<file path="config.mk">
export PLATFORM = asap7
export DESIGN_NAME = riscv_base_wb_queue
export DESIGN_NICKNAME = d
export VERILOG_FILES = /design/src/rtl/riscv_base_wb_queue_pkg.sv /design/src/rtl/riscv_base_wb_fifo.sv /design/src/rtl/riscv_base_wb_queue.sv
export SDC_FILE = /design/constraint.sdc
export NUM_CORES = 1
export LEC_CHECK = 0
export BUFFER_PORTS_ARGS = -buffer_cell BUFx2_ASAP7_75t_R
export CAP_MARGIN = 10
export CORE_UTILIZATION = 50
export CORNER = WC
export CTS_CLUSTER_DIAMETER = 25
export DETAILED_ROUTE_END_ITERATION = 10
export PLACE_DENSITY = 0.79
export SYNTH_ARGS = -nofsm -noshare
export SYNTH_HDL_FRONTEND = slang
export SYNTH_SLANG_ARGS = --single-unit
</file>
<file path="constraint.sdc">
# times in ps, capacitances in fF
create_clock -name clk_i -period 1470 [get_ports clk_i]
set_clock_uncertainty 20 [all_clocks]
set_input_delay 367.5 -clock clk_i [delete_from_list [all_inputs] [get_ports clk_i]]
set_output_delay 367.5 -clock clk_i [all_outputs]
set_load 5 [all_outputs]
</file>
<file path="src/rtl/riscv_base_wb_queue_pkg.sv">
// Shared register-file widths and the pending-write record used by the writeback queue.
package riscv_base_wb_queue_pkg;

   localparam int XLEN      = 32;
   localparam int REG_IDX_W = 5;

   typedef logic [REG_IDX_W-1:0] reg_idx_t;
   typedef logic [XLEN-1:0]      xlen_t;

   typedef struct packed {
      reg_idx_t rd;
      xlen_t    value;
   } wb_entry_t;

   typedef struct packed {
      logic  hit;
      xlen_t value;
   } byp_res_t;

endpackage

</file>
<file path="src/rtl/riscv_base_wb_fifo.sv">
// Pending-write storage: up to two pushes (A then B) and one pop per cycle.
// Entries are presented oldest-first with a valid mask so the top can search them.
module riscv_base_wb_fifo
   import riscv_base_wb_queue_pkg::*;
#(
   parameter  int DEPTH = 4,
   localparam int CNT_W = $clog2(DEPTH) + 1,
   localparam int PTR_W = $clog2(DEPTH)
) (
   input  logic                  clk_i,
   input  logic                  rst_i,
   input  logic                  push_a_i,
   input  wb_entry_t             push_a_dat_i,
   input  logic                  push_b_i,
   input  wb_entry_t             push_b_dat_i,
   input  logic                  pop_i,
   output wb_entry_t             head_o,
   output logic [CNT_W-1:0]      count_o,
   output wb_entry_t [DEPTH-1:0] ent_o,
   output logic [DEPTH-1:0]      ent_vld_o
);

   wb_entry_t        mem_q [DEPTH];
   logic [PTR_W-1:0] head_q, head_d;
   logic [PTR_W-1:0] tail_q, tail_d;
   logic [CNT_W-1:0] count_q, count_d;
   logic [PTR_W-1:0] b_slot;

   // B lands behind A when both push in the same cycle, keeping A older.
   assign b_slot = push_a_i ? (tail_q + PTR_W'(1)) : tail_q;

   always_comb begin
      head_d  = head_q + PTR_W'(pop_i);
      tail_d  = tail_q + PTR_W'(push_a_i) + PTR_W'(push_b_i);
      count_d = count_q + CNT_W'(push_a_i) + CNT_W'(push_b_i) - CNT_W'(pop_i);
   end

   always_ff @(posedge clk_i) begin
      if (rst_i) begin
         head_q  <= '0;
         tail_q  <= '0;
         count_q <= '0;
      end else begin
         head_q  <= head_d;
         tail_q  <= tail_d;
         count_q <= count_d;
      end
   end

   always_ff @(posedge clk_i) begin
      if (push_a_i) mem_q[tail_q] <= push_a_dat_i;
      if (push_b_i) mem_q[b_slot] <= push_b_dat_i;
   end

   always_comb begin
      ent_o     = '0;
      ent_vld_o = '0;
      for (int i = 0; i < DEPTH; i++) begin
         ent_o[i]     = mem_q[head_q + PTR_W'(i)];
         ent_vld_o[i] = (CNT_W'(i) < count_q);
      end
   end

   assign head_o  = mem_q[head_q];
   assign count_o = count_q;

endmodule

</file>
<file path="src/rtl/riscv_base_wb_queue.sv">
// Merges ALU (A) and LSU/MUL (B) results into one ordered regfile write stream,
// with youngest-first bypass of every write not yet committed.
module riscv_base_wb_queue
   import riscv_base_wb_queue_pkg::*;
#(
   parameter  int DEPTH = 4,
   localparam int CNT_W = $clog2(DEPTH) + 1
) (
   input  logic                 clk_i,
   input  logic                 rst_i,
   input  logic                 wb_a_valid_i,
   input  logic [REG_IDX_W-1:0] wb_a_rd_i,
   input  logic [XLEN-1:0]      wb_a_value_i,
   output logic                 wb_a_ready_o,
   input  logic                 wb_b_valid_i,
   input  logic [REG_IDX_W-1:0] wb_b_rd_i,
   input  logic [XLEN-1:0]      wb_b_value_i,
   output logic                 wb_b_ready_o,
   input  logic [REG_IDX_W-1:0] byp_rs1_i,
   input  logic [REG_IDX_W-1:0] byp_rs2_i,
   output logic                 byp_rs1_hit_o,
   output logic [XLEN-1:0]      byp_rs1_value_o,
   output logic                 byp_rs2_hit_o,
   output logic [XLEN-1:0]      byp_rs2_value_o,
   output logic [REG_IDX_W-1:0] rd0_o,
   output logic [XLEN-1:0]      rd0_value_o,
   output logic [CNT_W-1:0]     count_o,
   output logic                 empty_o
);

   localparam logic [CNT_W-1:0] FULL_C  = CNT_W'(DEPTH);
   localparam logic [CNT_W-1:0] B_LIM_C = CNT_W'(DEPTH - 2);

   logic                  a_fire, b_fire, a_push, pop;
   logic [CNT_W-1:0]      count;
   wb_entry_t             head;
   wb_entry_t [DEPTH-1:0] ent;
   logic [DEPTH-1:0]      ent_vld;
   reg_idx_t              rd0_q, rd0_d;
   xlen_t                 rd0_value_q, rd0_value_d;
   byp_res_t              byp1, byp2;

   // Readiness looks only at registered occupancy so producers never see a valid->ready path.
   assign wb_a_ready_o = (count < FULL_C);
   assign wb_b_ready_o = (count <= B_LIM_C);

   assign a_fire = wb_a_valid_i && wb_a_ready_o;
   assign b_fire = wb_b_valid_i && wb_b_ready_o;
   assign a_push = a_fire && (wb_a_rd_i != '0);
   assign pop    = (count != '0);

   riscv_base_wb_fifo #(.DEPTH(DEPTH)) u_fifo (
      .clk_i        (clk_i),
      .rst_i        (rst_i),
      .push_a_i     (a_push),
      .push_a_dat_i ('{rd: wb_a_rd_i, value: wb_a_value_i}),
      .push_b_i     (b_fire),
      .push_b_dat_i ('{rd: wb_b_rd_i, value: wb_b_value_i}),
      .pop_i        (pop),
      .head_o       (head),
      .count_o      (count),
      .ent_o        (ent),
      .ent_vld_o    (ent_vld)
   );

   always_comb begin
      rd0_d       = '0;
      rd0_value_d = '0;
      if (pop) begin
         rd0_d       = head.rd;
         rd0_value_d = head.value;
      end
   end

   always_ff @(posedge clk_i) begin
      if (rst_i) begin
         rd0_q       <= '0;
         rd0_value_q <= '0;
      end else begin
         rd0_q       <= rd0_d;
         rd0_value_q <= rd0_value_d;
      end
   end

   // Later (younger) queue matches overwrite earlier ones; the rd0 stage is the oldest candidate.
   function automatic byp_res_t byp_lookup(
      input reg_idx_t              rs,
      input reg_idx_t              stage_rd,
      input xlen_t                 stage_val,
      input wb_entry_t [DEPTH-1:0] entries,
      input logic [DEPTH-1:0]      vld
   );
      byp_res_t r;
      r = '0;
      if (rs != '0) begin
         if (stage_rd == rs) r = '{hit: 1'b1, value: stage_val};
         for (int i = 0; i < DEPTH; i++) begin
            if (vld[i] && (entries[i].rd == rs)) r = '{hit: 1'b1, value: entries[i].value};
         end
      end
      return r;
   endfunction

   assign byp1 = byp_lookup(byp_rs1_i, rd0_q, rd0_value_q, ent, ent_vld);
   assign byp2 = byp_lookup(byp_rs2_i, rd0_q, rd0_value_q, ent, ent_vld);

   assign byp_rs1_hit_o   = byp1.hit;
   assign byp_rs1_value_o = byp1.value;
   assign byp_rs2_hit_o   = byp2.hit;
   assign byp_rs2_value_o = byp2.value;

   assign rd0_o       = rd0_q;
   assign rd0_value_o = rd0_value_q;
   assign count_o     = count;
   assign empty_o     = (count == '0) && (rd0_q == '0);

endmodule

</file>
Yosys cells after proc, flatten, opt, wreduce, memory -nomap -nowiden:

Memory sizes are Yosys's and may differ from the RTL's. A register that Yosys moved wholly into a read port is not among the register bits.
Index checks and enable logic that the tools add are counted.

* register bits: 44
* bits in writable memories: 148
* memories kept: 1

* $add $sub $neg: 10
* order comparisons: 6
* equal/unequal tests: 10
* multiplexer cells: 18
* bitwise operators: 1
* reduce and logical (&&, ||, !) cells: 19

Memory list
* u_fifo.mem_q: words 4, bits a word 37, read ports 4, clocked after memory_dff 1, wr ports 2, line riscv_base_wb_fifo.sv:23 `wb_entry_t mem_q [DEPTH];`

Operator list (number)
* 2-to-1 mux 33 bit: 12
* == test 5 bit: 10
* nonzero test 5 bit: 3
* logical AND 1 bit: 12
* adder 2 x 1 -> 2 bit: 3
* adder 3 x 1 -> 3 bit: 2
* < comparator 1 x 3 -> 1 bit (first input constant): 2
* < comparator 2 x 3 -> 1 bit (first input constant): 2
* zero test 5 bit: 1
* adder 2 x 1 -> 2 bit (second input constant): 2
* adder 2 bit (second input constant): 2
* 2-to-1 mux 1 bit: 4
* 2-to-1 mux 2 bit: 2
* <= comparator 3 x 2 -> 1 bit (second input constant): 1
* zero test 3 bit: 1
* < comparator 3 bit (second input constant): 1
* nonzero test 3 bit: 1
* subtractor 3 x 1 -> 3 bit: 1
* OR reduction 2 bit: 1
* inverter 1 bit: 1

Longest topological paths before layout:

Gate-level depths: netlist of the first run.
An unclocked memory read counts as a cell.

* depth after elaboration: 8
* depth in mapped cells: 13
* depth with buffers taken out: 9

Cells and area by module:

From an unflattened synthesis of the first run, not the netlist that was laid out.

* cell total of the unflattened synthesis: 2209
* area total of the unflattened synthesis: 256.491 sq um

Modules (own cells, without submodules)
* riscv_base_wb_fifo: times used 1, cells each 1577, area each 181.696 sq um
* riscv_base_wb_queue: times used 1, cells each 632, area each 74.795 sq um

Worst setup path after synthesis of the first run:

Ideal clock, no wire load.

* kind: input-to-output
* start: input byp_rs1_i[0]
* end: output byp_rs1_value_o[16]
* data arrival time: 865.1 ps
* setup slack: 217.4 ps
* cell stages on the path: 10
* buffers on the path: 2
* cells stage by stage: BUFx2 -> NOR2x1 -> OA211x2 -> AO21x1 -> OR3x1 -> OR5x2 -> BUFx6f -> OA21x2 -> AO221x1 -> AOI221x1

* cells in the longest elaborated chain, start to end: 7
* elaborated cells on any way between the ends: 16
* classes of those cells: 5 x eq/ne; 6 x mux; 5 x reduce/logical

RTL lines
* start: declaration: line riscv_base_wb_queue.sv:19 `input logic [REG_IDX_W-1:0] byp_rs1_i,`
* == test 5 bit (on tied branches): line riscv_base_wb_queue.sv:96, riscv_base_wb_queue.sv:98
* 2-to-1 mux 33 bit or logical AND 1 bit (tied branches): line riscv_base_wb_queue.sv:96, riscv_base_wb_queue.sv:98
* 2-to-1 mux 33 bit (4 in series): line riscv_base_wb_queue.sv:98 `if (vld[i] && (entries[i].rd == rs)) r = '{hit: 1'b1, value: entries[i].value};`
* 2-to-1 mux 33 bit *: line riscv_base_wb_queue.sv:95 `if (rs != '0) begin`
* end: declaration: line riscv_base_wb_queue.sv:22 `output logic [XLEN-1:0] byp_rs1_value_o,`

Mark *: on every way between the ends. The rest lies on a longest branch, timed or not.

Worst setup path after layout of the first run:

* start: register u_fifo.head_q[1]
* end: output byp_rs1_value_o[16]

* cells in the longest elaborated chain, start to end: 8
* elaborated cells on any way between the ends: 14
* classes of those cells: 3 x add/sub; 3 x eq/ne; 4 x mux; 3 x reduce/logical; 1 x memory

RTL lines
* start: declaration: line riscv_base_wb_fifo.sv:24 `logic [PTR_W-1:0] head_q, head_d;`
* start signal: assignment: line riscv_base_wb_fifo.sv:40 `head_q <= '0;`
* start signal: assignment: line riscv_base_wb_fifo.sv:44 `head_q <= head_d;`
* adder 2 x 1 -> 2 bit: line riscv_base_wb_fifo.sv:59 `ent_o[i] = mem_q[head_q + PTR_W'(i)];`
* memory (4 x 37 bit) *
* == test 5 bit: line riscv_base_wb_queue.sv:98
* logical AND 1 bit: line riscv_base_wb_queue.sv:98
* 2-to-1 mux 33 bit (2 in series): line riscv_base_wb_queue.sv:98
* 2-to-1 mux 33 bit *: line riscv_base_wb_queue.sv:98
* 2-to-1 mux 33 bit *: line riscv_base_wb_queue.sv:95

Marks and branches as above.

==> qor.txt, run 1 <==
Status = finished, final reports clean
Synth Flop Type = DFFHQNx1
Fin. Hold Viols = 0
Global-route wire length before repair = 10100 um
Slowest CP cell = DFFHQNx3
FFs w/ async S/R, synth = 0
Total negative slack = 0 ps
Worst Path Arrival = 1008 ps
Largest net degree at the start of global routing = 92
Kind of critical path = reg -> out
M3 WL post-DR = 2820 um
Yosys warning total = 1
CTS clk-pin slew, worst paths = 22 ps
Clk Latency, worst-skew pair = 119 ps
Post-Syn Nets = 2305
Post-synthesis register bit count = 192
Area leader, netlist = DFFHQNx1
NumNets Final = 2349
Max-cap violations = 0
# diodes = 0
Worst path cell trace = BUFx6f -> NAND2x1 -> OA211x2 -> AO21x1 -> XNOR2x2 -> OR5x2 -> NAND2x1 -> AO221x1 -> AOI221x1 -> BUFx2
Antenna-violating nets left = 0
Hold_buf cts = 0
Grt peak-use layer = M2
Clock Sinks = 192
M4 usage = 0.0598
Final Wtd Congestion = 0.625
Cell Area, Synth = 251 um^2
Setup Buffers After CTS = 0
Fillcell total = 2519
Initial core utilization = 0.507
Row cnt = 82
Core Footprint = 495 um^2
Worst-path fanout max = 91
Wire length per cell = 2.81 um
Drt pass-1 iters = 5
Commonest non-fill, non-tap cells in the layout = OA21x2 (288), AND2x2 (244), AO21x1 (221), BUFx2 (219), NAND2x1 (210)
Endpoints failing setup = 0
Die Width = 24.4 um
Cts repair resizes = 0
Dpl ws = 115 ps
Final period utilization = 0.949
Synth area leaders = DFFHQNx1 (22%), OA21x2 (12%), AND2x2 (8.5%)
GR Overflow Total = 0
Worst hold path class = reg -> reg
Cell mode on critical path = NAND2x1
Worst Setup Slack, final = 74.5 ps
TritonCTS clock tree = built
Worst EP required = 1083 ps
Proportion of layout cells with a drive suffix above 1 = 0.424
GRT Total Usage = 0.135
PD cells = 4710 nW/um^2
CP startpoint kind = flop
Post-route minimum period = 1395 ps
Wire length on M2 = 2570 um
Syn Area/Cell = 0.113 um^2
H-Tree Depth = 4
DR vias/cell = 8.65
Leak pwr = 3.43 uW
Largest delay share family, worst path = simple AND/OR/NAND/NOR gates
Root buffer cell = BUFx8
M4 wire length = 1260 um
I/O pins = 197
Leading cell type in the layout, fill and taps excluded = OA21x2
DRC violations left = 0
Vias in the first global route = 17900
Num CTS Buffers = 17
Max Fclk = 717 MHz
Clock Tree Buf Depth = 2
GRT M2 Usage = 0.355
Dpl hpwl = 5200 um
Worst path buffer plus inverter count = 2
Synth cell types = 43
Fin. max-slew vios = 0
Routed wire length = 6830 um
Post-Syn Instances = 2215
Initial drt markers = 841
Die Y = 24.4 um
Die Area = 595 um^2
Worst rel slew slack = 0.154
Critical path endpoint category = output pin
Area Overhead vs Synth = 6.46%
Seq/Total Area, Yosys = 0.223
Yosys top cell area share = 0.223
Vias = 21100
Worst VDD drop = 1770 uV
I/O Buffers = 196
Grt M3 use = 0.225
Worst-Margin Slew = 271 ps
Crit-path max cell delay = 174 ps
Unrepaired setup endpoints after global routing = no
final timing paths:
path / from / endpoint / slack [ps] / depth (start not counted)
max: u_fifo.head_q[1]$_SDFF_PP0_ / byp_rs1_value_o[16] / 75 / 10
min: u_fifo.mem_q[1][33]$_DFFE_PP_ / u_fifo.mem_q[1][33]$_DFFE_PP_ / 87 / 2
max reg2reg: u_fifo.count_o[2]$_SDFF_PP0_ / u_fifo.mem_q[1][24]$_DFFE_PP_ / 718 / 7
min reg2reg: u_fifo.mem_q[1][33]$_DFFE_PP_ / u_fifo.mem_q[1][33]$_DFFE_PP_ / 87 / 2
routing by layer:
layer	share of wire	up-vias
M6	0	0
M5	0.027	0
M2	0.38	11000
M3	0.41	1987
M4	0.18	210
M7	0	-
M1	-	7846
state kept, by name, indices dropped and copies added, names as in the netlist:
signal,flops
rd0_value_o,32
u_fifo.tail_q,2
u_fifo.mem_q,148
u_fifo.head_q,2
u_fifo.count_o,3
rd0_o,5
cell usage after synthesis, types with 48 or more instances:
master and n:
AOI21x1 61, NAND2x1 210, OR3x1 49, DFFHQNx1 192, AO21x1 221, OA21x2 288
AO221x1 109, INVx1 113, AND2x2 244, OA211x2 86, NOR2x1 170, BUFx2 190
OAI21x1 63, AND3x1 48
power breakdown:
| group | leakage (uW) | internal (uW) | switching, uW | total [uW] |
|---|---|---|---|---|
| registers | 0.585 | 237 | 66.8 | 304 |
| logic | 2.68 | 387 | 429 | 819 |
| clock network | 0.164 | 75.1 | 58.7 | 134 |
| total | 3.43 | 699 | 555 | 1260 |
cell families (layout without fill, tap and decap cells):
family	after synthesis	count (layout)	share of synthesized area
fa+ha+maj	3	3	0.00215
compound gates	882	882	0.387
xor+xnor	47	47	0.0301
simple gates	763	763	0.272
flops	192	192	0.223
buf+inv	328	385	0.0858
worst reg2reg max path, delay by kind of cell (launching register included):
kind	cells	stage delay [ps]
flip-flops	1	141
AO/OA/AOI/OAI	1	41
AND/OR/NAND/NOR	3	264
buffers and inverters	2	134
adder cells (fa/ha/maj)	1	126
area by class of cell:
cell class                 instances  area [um^2]  area share
clock buffer                      19         5.95      0.0223
clock inverter                    13         3.63      0.0136
timing repair buffer             237         18.0      0.0674
tap                              164         4.78      0.0179
sequential                       192         56.0       0.210
inverter                         116         5.29      0.0198
multi-input combinational       1695          173       0.649
stage by stage:
stage,hold WS [ps],cell area [um^2],total power [uW],utilization,cells
after floorplan,82.2,251,1010,-,2215
after global placement,85.2,257,1100,0.520,2404
after detailed placement,85.7,257,1110,0.520,2404
after CTS,86.8,267,1250,0.539,2436
after global routing,89.6,267,1300,0.539,2436
final,86.9,267,1260,0.539,2436
Note: power is estimated with default switching activity, not from simulation.
==> run 2, diff against run 1 <==
Settings changed: RECOVER_POWER set to 25, SLEW_MARGIN set to 25, SYNTH_HIERARCHICAL set to 1, SYNTH_MINIMUM_KEEP_SIZE set to 0.
==> qor.txt, run 2 <==
Drt pass-1 iters = 4 (-1)
I/O pins = 197 (unchanged)
Vias = 20800 (-1.1%)
Violations in the final reports = capacitance limit, slew limit
Reg2reg start = u_fifo/count_o[2]$_SDFF_PP0_
FFs w/ async S/R, synth = 0 (unchanged)
Worst hold path class = reg -> reg
Post-Syn Instances = 2209 (-0.27%)
Leak pwr = 3.20 uW (-6.6%)
Seq/Total Area, Yosys = 0.218 (-0.00496)
I/O Buffers = 196 (unchanged)
Setup Buffers After CTS = 0 (unchanged)
CP startpoint kind = flop
Dpl hpwl = 5110 um (-1.7%)
Yosys warning total = 33 (+32)
NumNets Final = 2252 (-4.1%)
Vias in the first global route = 17100 (-4.5%)
Initial drt markers = 625 (-26%)
Sw Pwr = 549 uW (-1.0%)
Clock Tree Buf Depth = 2 (unchanged)
Area leader, netlist = DFFHQNx1
Final period utilization = 0.946 (-0.00357)
R2R Path End = u_fifo/mem_q[1][14]$_DFFE_PP_
Comb power frac = 0.664 (+0.013)
Path depth of the worst reg2reg path = 11 (+4)
Synth cell types = 45 (+4.7%)
Die Area = 608 um^2 (+2.1%)
DRC violations left = 0 (unchanged)
Row cnt = 83 (+1.2%)
Endpoints failing setup = 0 (unchanged)
Max Fclk = 719 MHz (+0.38%)
Max-cap violations = 1 (+1)
H-Tree Depth = 4 (unchanged)
Synth Flop Type = DFFHQNx1
Design Area, Final = 264 um^2 (-1.2%)
Worst-Margin Slew = 730 ps (+459 ps)
Footprint of the multi-input gates = 163 um^2 (-5.9%)
Final Wtd Congestion = 0.622 (-0.59%)
Synth area leaders = DFFHQNx1 (22%), OA21x2 (12%), AO21x1 (10%)
Worst rel slew slack = -1.28 (-1.44)
# diodes = 0 (unchanged)
Unrepaired setup endpoints after global routing = no
Yosys top cell area share = 0.218 (-0.00496)
Core Footprint = 506 um^2 (+2.2%)
Top reg by flops = u_fifo/mem_q
Max reg flops = 148 (unchanged)
Synth top cells by count = AO21x1 (301), OA21x2 (293), BUFx2 (209)
Final Non-Filler Cells = 2340 (-3.9%)
Clk Latency, worst-skew pair = 117 ps (-2 ps)
Count leader, synth = AO21x1
FF-to-FF setup slack = 278 ps (-440 ps)
TritonCTS clock tree = built
Total power draw = 1280 uW (+1.9%)
Num CTS Buffers = 17 (unchanged)
Wire length per cell = 2.87 um (+2.2%)
Wire length on M2 = 2750 um (+7.0%)
Largest family of logic cells by synthesized area = compound AO/OA/AOI/OAI gates
Syn Area/Cell = 0.116 um^2 (+2.6%)
Die Y = 24.6 um (+1.0%)
Die Width = 24.6 um (+1.0%)
Fin. Hold Viols = 0 (unchanged)
Routed wire length = 6710 um (-1.9%)
Commonest non-fill, non-tap cells in the layout = AO21x1 (301), OA21x2 (293), BUFx2 (220), INVx1 (207), NAND2x1 (201)
Hold_sp = u_fifo/mem_q[1][9]$_DFFE_PP_
Clock Sinks = 192 (unchanged)
Leading cell type in the layout, fill and taps excluded = AO21x1
Dpl cell area = 252 um^2 (-2.0%)
CTS clk-pin slew, worst paths = 23 ps (about the same)
Post-synthesis register bit count = 192 (unchanged)
Critical Path Sink = byp_rs1_value_o[13]
Area Overhead vs Synth = 2.83%
Simple-Gate Fraction of Synth Area = 0.161 (-0.111)
Global-route wire length before repair = 9700 um (-4.2%)
Fin. max-slew vios = 51 (+51)
GR Overflow Total = 0 (unchanged)
Worst VDD drop = 2560 uV (+44%)
Post-route minimum period = 1390 ps (-5.24 ps)
Cell Area, Synth = 256 um^2 (+2.3%)
Proportion of layout cells with a drive suffix above 1 = 0.448 (+0.0246)
GRT Total Usage = 0.125 (-0.00921)
Largest net degree at the start of global routing = 117 (+27%)
Adder-Cell Fraction of Synth Area = 0.00239 (+0.000236)
M3 WL post-DR = 2630 um (-6.7%)
Total negative slack = 0 ps (unchanged)
Worst-path fanout max = 40 (-56%)
Clock power frac = 0.098 (-0.009)
Sequential cell area = 56.1 um^2 (about the same)
Worst Path Arrival = 1003 ps (-5 ps)
Initial core utilization = 0.507 (about the same)
Critical path endpoint category = output pin
Worst EP required = 1083 ps (about the same)
Sw Share = 0.429 (-0.0125)
Root buffer cell = BUFx8
Critical path origin = u_fifo/head_q[0]$_SDFF_PP0_
M4 wire length = 1140 um (-8.8%)
Placed Cells = 2300 (-4.3%)
DR vias/cell = 8.91 (+2.9%)
Hold_buf cts = 0 (unchanged)
Post-Syn Nets = 2300 (-0.22%)
Internal power = 728 uW (+4.2%)
Antenna-violating nets left = 0 (unchanged)
Fillcell total = 2418 (-4.0%)
Status = complete, but fails checks
Cts repair resizes = 0 (unchanged)
XOR/XNOR Fraction of Synth Area = 0.0302 (+0.000128)
Compound-Gate Fraction of Synth Area = 0.442 (+0.0555)
PD cells = 4860 nW/um^2 (+3.1%)
Kind of critical path = reg -> out
Sequential share of power = 0.237 (-0.005)
==> run 2: changes by cell type in the layout (fill, tap and decap cells not counted), moves of 12 or more <==
cell,previous run,this run
AND4x1,2,15
OA211x2,86,178
AO221x1,109,78
AO21x1,221,301
OR2x2,9,34
AND2x2,244,50
INVx1,112,207
AOI21x1,61,4
NOR2x1,170,44
OAI21x1,63,4
AO211x2,9,81
XNOR2x2,42,30
==> run 2: layout make-up <==
type,instances,area share
clock inverters,14,0.0132
inverters,211,0.0355
well taps,166,0.0184
multi-input cells,1492,0.618
flip-flops and latches,192,0.213
clock buffers,18,0.0206
repair buffers,247,0.0815
==> run 2: cell families after synthesis <==
kind of cell             count (synthesis)
AO/OA/AOI/OAI                          981
adder cells (fa/ha/maj)                  3
flip-flops                             192
AND/OR/NAND/NOR                        460
buffers and inverters                  525
XOR/XNOR                                48
==> run 2: worst min-delay path by stage <==
stage,end,cells after the start
2_1_floorplan,u_fifo/mem_q[1][0]$_DFFE_PP_,2
3_3_place_gp,u_fifo/mem_q[1][1]$_DFFE_PP_,2
3_5_place_dp,u_fifo/mem_q[1][9]$_DFFE_PP_,2
4_1_cts,u_fifo/mem_q[1][9]$_DFFE_PP_,2
5_1_grt,u_fifo/mem_q[1][1]$_DFFE_PP_,2
6_report,u_fifo/mem_q[1][9]$_DFFE_PP_,2
==> run 2: routing by layer <==
layer,vias up,GRT usage,part of all wire
M1,7649,-,-
M2,11100,0.340,0.41
M3,1938,0.200,0.39
M4,162,0.0536,0.17
M5,0,0.0286,0.026
M6,0,0,0
M7,-,0,0
==> run 2: through the flow <==
| step | util | setup WS [ps] | hold WS (ps) |
|---|---|---|---|
| finish | 0.521 | 79.8 | 86.3 |
| global route | 0.521 | 59.6 | 88.6 |
| CTS | 0.516 | 77.9 | 85.8 |
| detailed placement | 0.499 | 209 | 85.1 |
| global placement | 0.495 | 214 | 84.3 |
| floorplan | - | 317 | 82.2 |
==> run 2: worst max-delay path: stages, from the launching register on <==
cell,delay (ps)
DFFHQNx3,136
BUFx12f,53
BUFx12,48
BUFx3,91
BUFx2,97
BUFx16f,59
BUFx16f,47
NAND2x1,21
OA211x2,55
AO21x1,47
AO221x1,49
AO221x1,43
OA211x2,54
BUFx2,44
==> run 2: power by group through the flow <==
stage,Clock [uW],Combinational [uW],Sequential [uW]
floorplan,0,782,291
global placement,0,807,308
detailed placement,0,827,306
CTS,126,829,302
global route,130,881,307
finish,126,851,304
==> run 3, diff against run 2 <==
==> constraint.sdc (replaced) <==
# times in ps, capacitances in fF
create_clock -name clk_i -period 1470 [get_ports clk_i]
set_clock_uncertainty 20 [all_clocks]
set_input_delay 220.5 -clock clk_i [delete_from_list [all_inputs] [get_ports clk_i]]
set_output_delay 220.5 -clock clk_i [all_outputs]
set_load 5 [all_outputs]
==> qor.txt, run 3 (synthesis gave the netlist of run 2 again) <==
Die Y = 24.6 um (unchanged)
Largest net degree at the start of global routing = 115 (-1.7%)
Worst path depth = 10 (-3)
Vias in the first global route = 17000 (-0.58%)
Clock power frac = 0.108 (+0.010)
TritonCTS clock tree = built
Initial drt markers = 798 (+28%)
DR vias/cell = 8.86 (-0.59%)
Dpl cell area = 251 um^2 (-0.35%)
Critical path endpoint category = output pin
Fin. Hold Viols = 0 (unchanged)
Total negative slack = 0 ps (unchanged)
Hold_buf cts = 0 (unchanged)
Hold depth = 2 (unchanged)
Clock Tree Buf Depth = 2 (unchanged)
Sw Pwr = 547 uW (-0.43%)
Worst path cell trace = BUFx12f -> BUFx2 -> BUFx5 -> NAND2x1 -> OA211x2 -> AO21x1 -> AO221x1 -> AO221x1 -> OA211x2 -> BUFx2
GRT Total Usage = 0.126 (+0.000394)
Leading cell type in the layout, fill and taps excluded = AO21x1
Area Overhead vs Synth = 2.46%
Worst hold path class = reg -> reg
I/O pins = 197 (unchanged)
Cts repair resizes = 0 (unchanged)
Antenna-violating nets left = 0 (unchanged)
Worst EP required = 1230 ps (+147 ps)
Num CTS Buffers = 17 (unchanged)
Final Wtd Congestion = 0.613 (-1.3%)
Largest delay share family, worst path = buffers and inverters
Placed Cells = 2297 (-0.13%)
Path depth of the worst reg2reg path = 9 (-2)
DRC violations left = 0 (unchanged)
Drt pass-1 iters = 5 (+1)
Wire length per cell = 2.88 um (+0.52%)
Dpl ws = 328 ps (+119 ps)
WHS = 86.5 ps (+0.250 ps)
Final Non-Filler Cells = 2337 (-0.13%)
I/O Buffers = 196 (unchanged)
Slowest CP cell = BUFx2
Sequential share of power = 0.236 (about the same)
Die Area = 608 um^2 (unchanged)
Comb power frac = 0.657 (-0.007)
Status = complete, but fails checks
Unrepaired setup endpoints after global routing = no
FF-to-FF setup slack = 310 ps (+32 ps)
Max Fclk = 738 MHz (+2.5%)
Global-route wire length before repair = 9760 um (+0.70%)
Worst path buffer plus inverter count = 4 (-3)
Max-cap violations = 1 (unchanged)
Worst Path Arrival = 1115 ps (+112 ps)
PD cells = 4910 nW/um^2 (+1.2%)
Worst VDD drop = 2370 uV (-7.5%)
Die Width = 24.6 um (unchanged)
Max reg flops = 148 (unchanged)
Post-route minimum period = 1356 ps (-34.5 ps)
Routed wire length = 6730 um (+0.39%)
Crit-path max cell delay = 210 ps (+74 ps)
Row cnt = 83 (unchanged)
Violations in the final reports = capacitance limit, slew limit
Fillcell total = 2443 (+1.0%)
Worst-path fanout max = 88 (+120%)
Dpl hpwl = 5080 um (-0.66%)
Design Area, Final = 263 um^2 (-0.36%)
Commonest non-fill, non-tap cells in the layout = AO21x1 (301), OA21x2 (293), BUFx2 (227), INVx1 (207), NAND2x1 (201)
CP startpoint kind = flop
Core Footprint = 506 um^2 (unchanged)
Setup Buffers After CTS = 0 (unchanged)
# diodes = 0 (unchanged)
Clock Sinks = 192 (unchanged)
H-Tree Depth = 4 (unchanged)
Endpoints failing setup = 0 (unchanged)
Kind of critical path = reg -> out
Final period utilization = 0.922 (-0.0235)
Root buffer cell = BUFx8
CTS clk-pin slew, worst paths = 22 ps (about the same)
Initial core utilization = 0.507 (unchanged)
Sw Share = 0.424 (-0.00534)
Worst rel slew slack = -1.34 (-0.0626)
Clk Latency, worst-skew pair = 118 ps (about the same)
M4 wire length = 1100 um (-3.5%)
Proportion of layout cells with a drive suffix above 1 = 0.447 (-0.00122)
Internal power = 741 uW (+1.8%)
Wire length on M2 = 2790 um (+1.5%)
Fin. max-slew vios = 128 (+150%)
Vias = 20700 (-0.71%)
M3 WL post-DR = 2670 um (+1.3%)
Leak pwr = 3.19 uW (-0.39%)
Worst Setup Slack, final = 114 ps (+34.5 ps)
GR Overflow Total = 0 (unchanged)
Top reg by flops = u_fifo/mem_q
Worst-Margin Slew = 750 ps (+20.0 ps)
NumNets Final = 2249 (-0.13%)
-- run 3: cell count changes in the layout (fill, tap and decap cells not counted), sizes merged --
cell,change
CKINVDC,-4
BUF,+1
-- run 3: cell type report --
| class | instances | area, um^2 | area share |
|---|---|---|---|
| sequential | 192 | 56.0 | 0.213 |
| timing repair buffer | 244 | 20.4 | 0.0777 |
| multi-input combinational | 1492 | 163 | 0.621 |
| clock buffer | 22 | 6.81 | 0.0259 |
| clock inverter | 10 | 2.26 | 0.00860 |
| inverter | 211 | 9.37 | 0.0357 |
| tap | 166 | 4.84 | 0.0184 |
-- run 3: final timing paths --
path | startpoint | end
max | u_fifo/head_q[0]$_SDFF_PP0_ | byp_rs1_value_o[15]
min | u_fifo/mem_q[1][4]$_DFFE_PP_ | u_fifo/mem_q[1][4]$_DFFE_PP_
max reg2reg | u_fifo/count_o[2]$_SDFF_PP0_ | u_fifo/mem_q[3][9]$_DFFE_PP_
min reg2reg | u_fifo/mem_q[1][4]$_DFFE_PP_ | u_fifo/mem_q[1][4]$_DFFE_PP_
-- run 3: worst min-delay path, stage by stage (launching register included) --
cell	delay (ps)
DFFHQNx1	86
NAND2x1	18
OA21x2	24
-- run 3: power by group through the flow --
stage               combinational [uW]  sequential, uW  clock, uW
floorplan                          782             291          0
global placement                   803             309          0
detailed placement                 822             307          0
CTS                                825             303        139
global route                       878             307        143
finish                             848             304        139
-- run 3: through the flow --
| stage | total power, uW | utilization |
|---|---|---|
| after CTS | 1270 | 0.515 |
| after floorplan | 1070 | - |
| after detailed placement | 1130 | 0.497 |
| after global placement | 1110 | 0.496 |
| final | 1290 | 0.520 |
| after global routing | 1330 | 0.520 |
-- run 3: routing by layer --
layer | track usage | vias up
M4 | 0.0512 | 162
M3 | 0.202 | 1851
M5 | 0.0265 | 2
M6 | 0 | 0
M7 | 0 | -
M2 | 0.343 | 11000
M1 | - | 7645
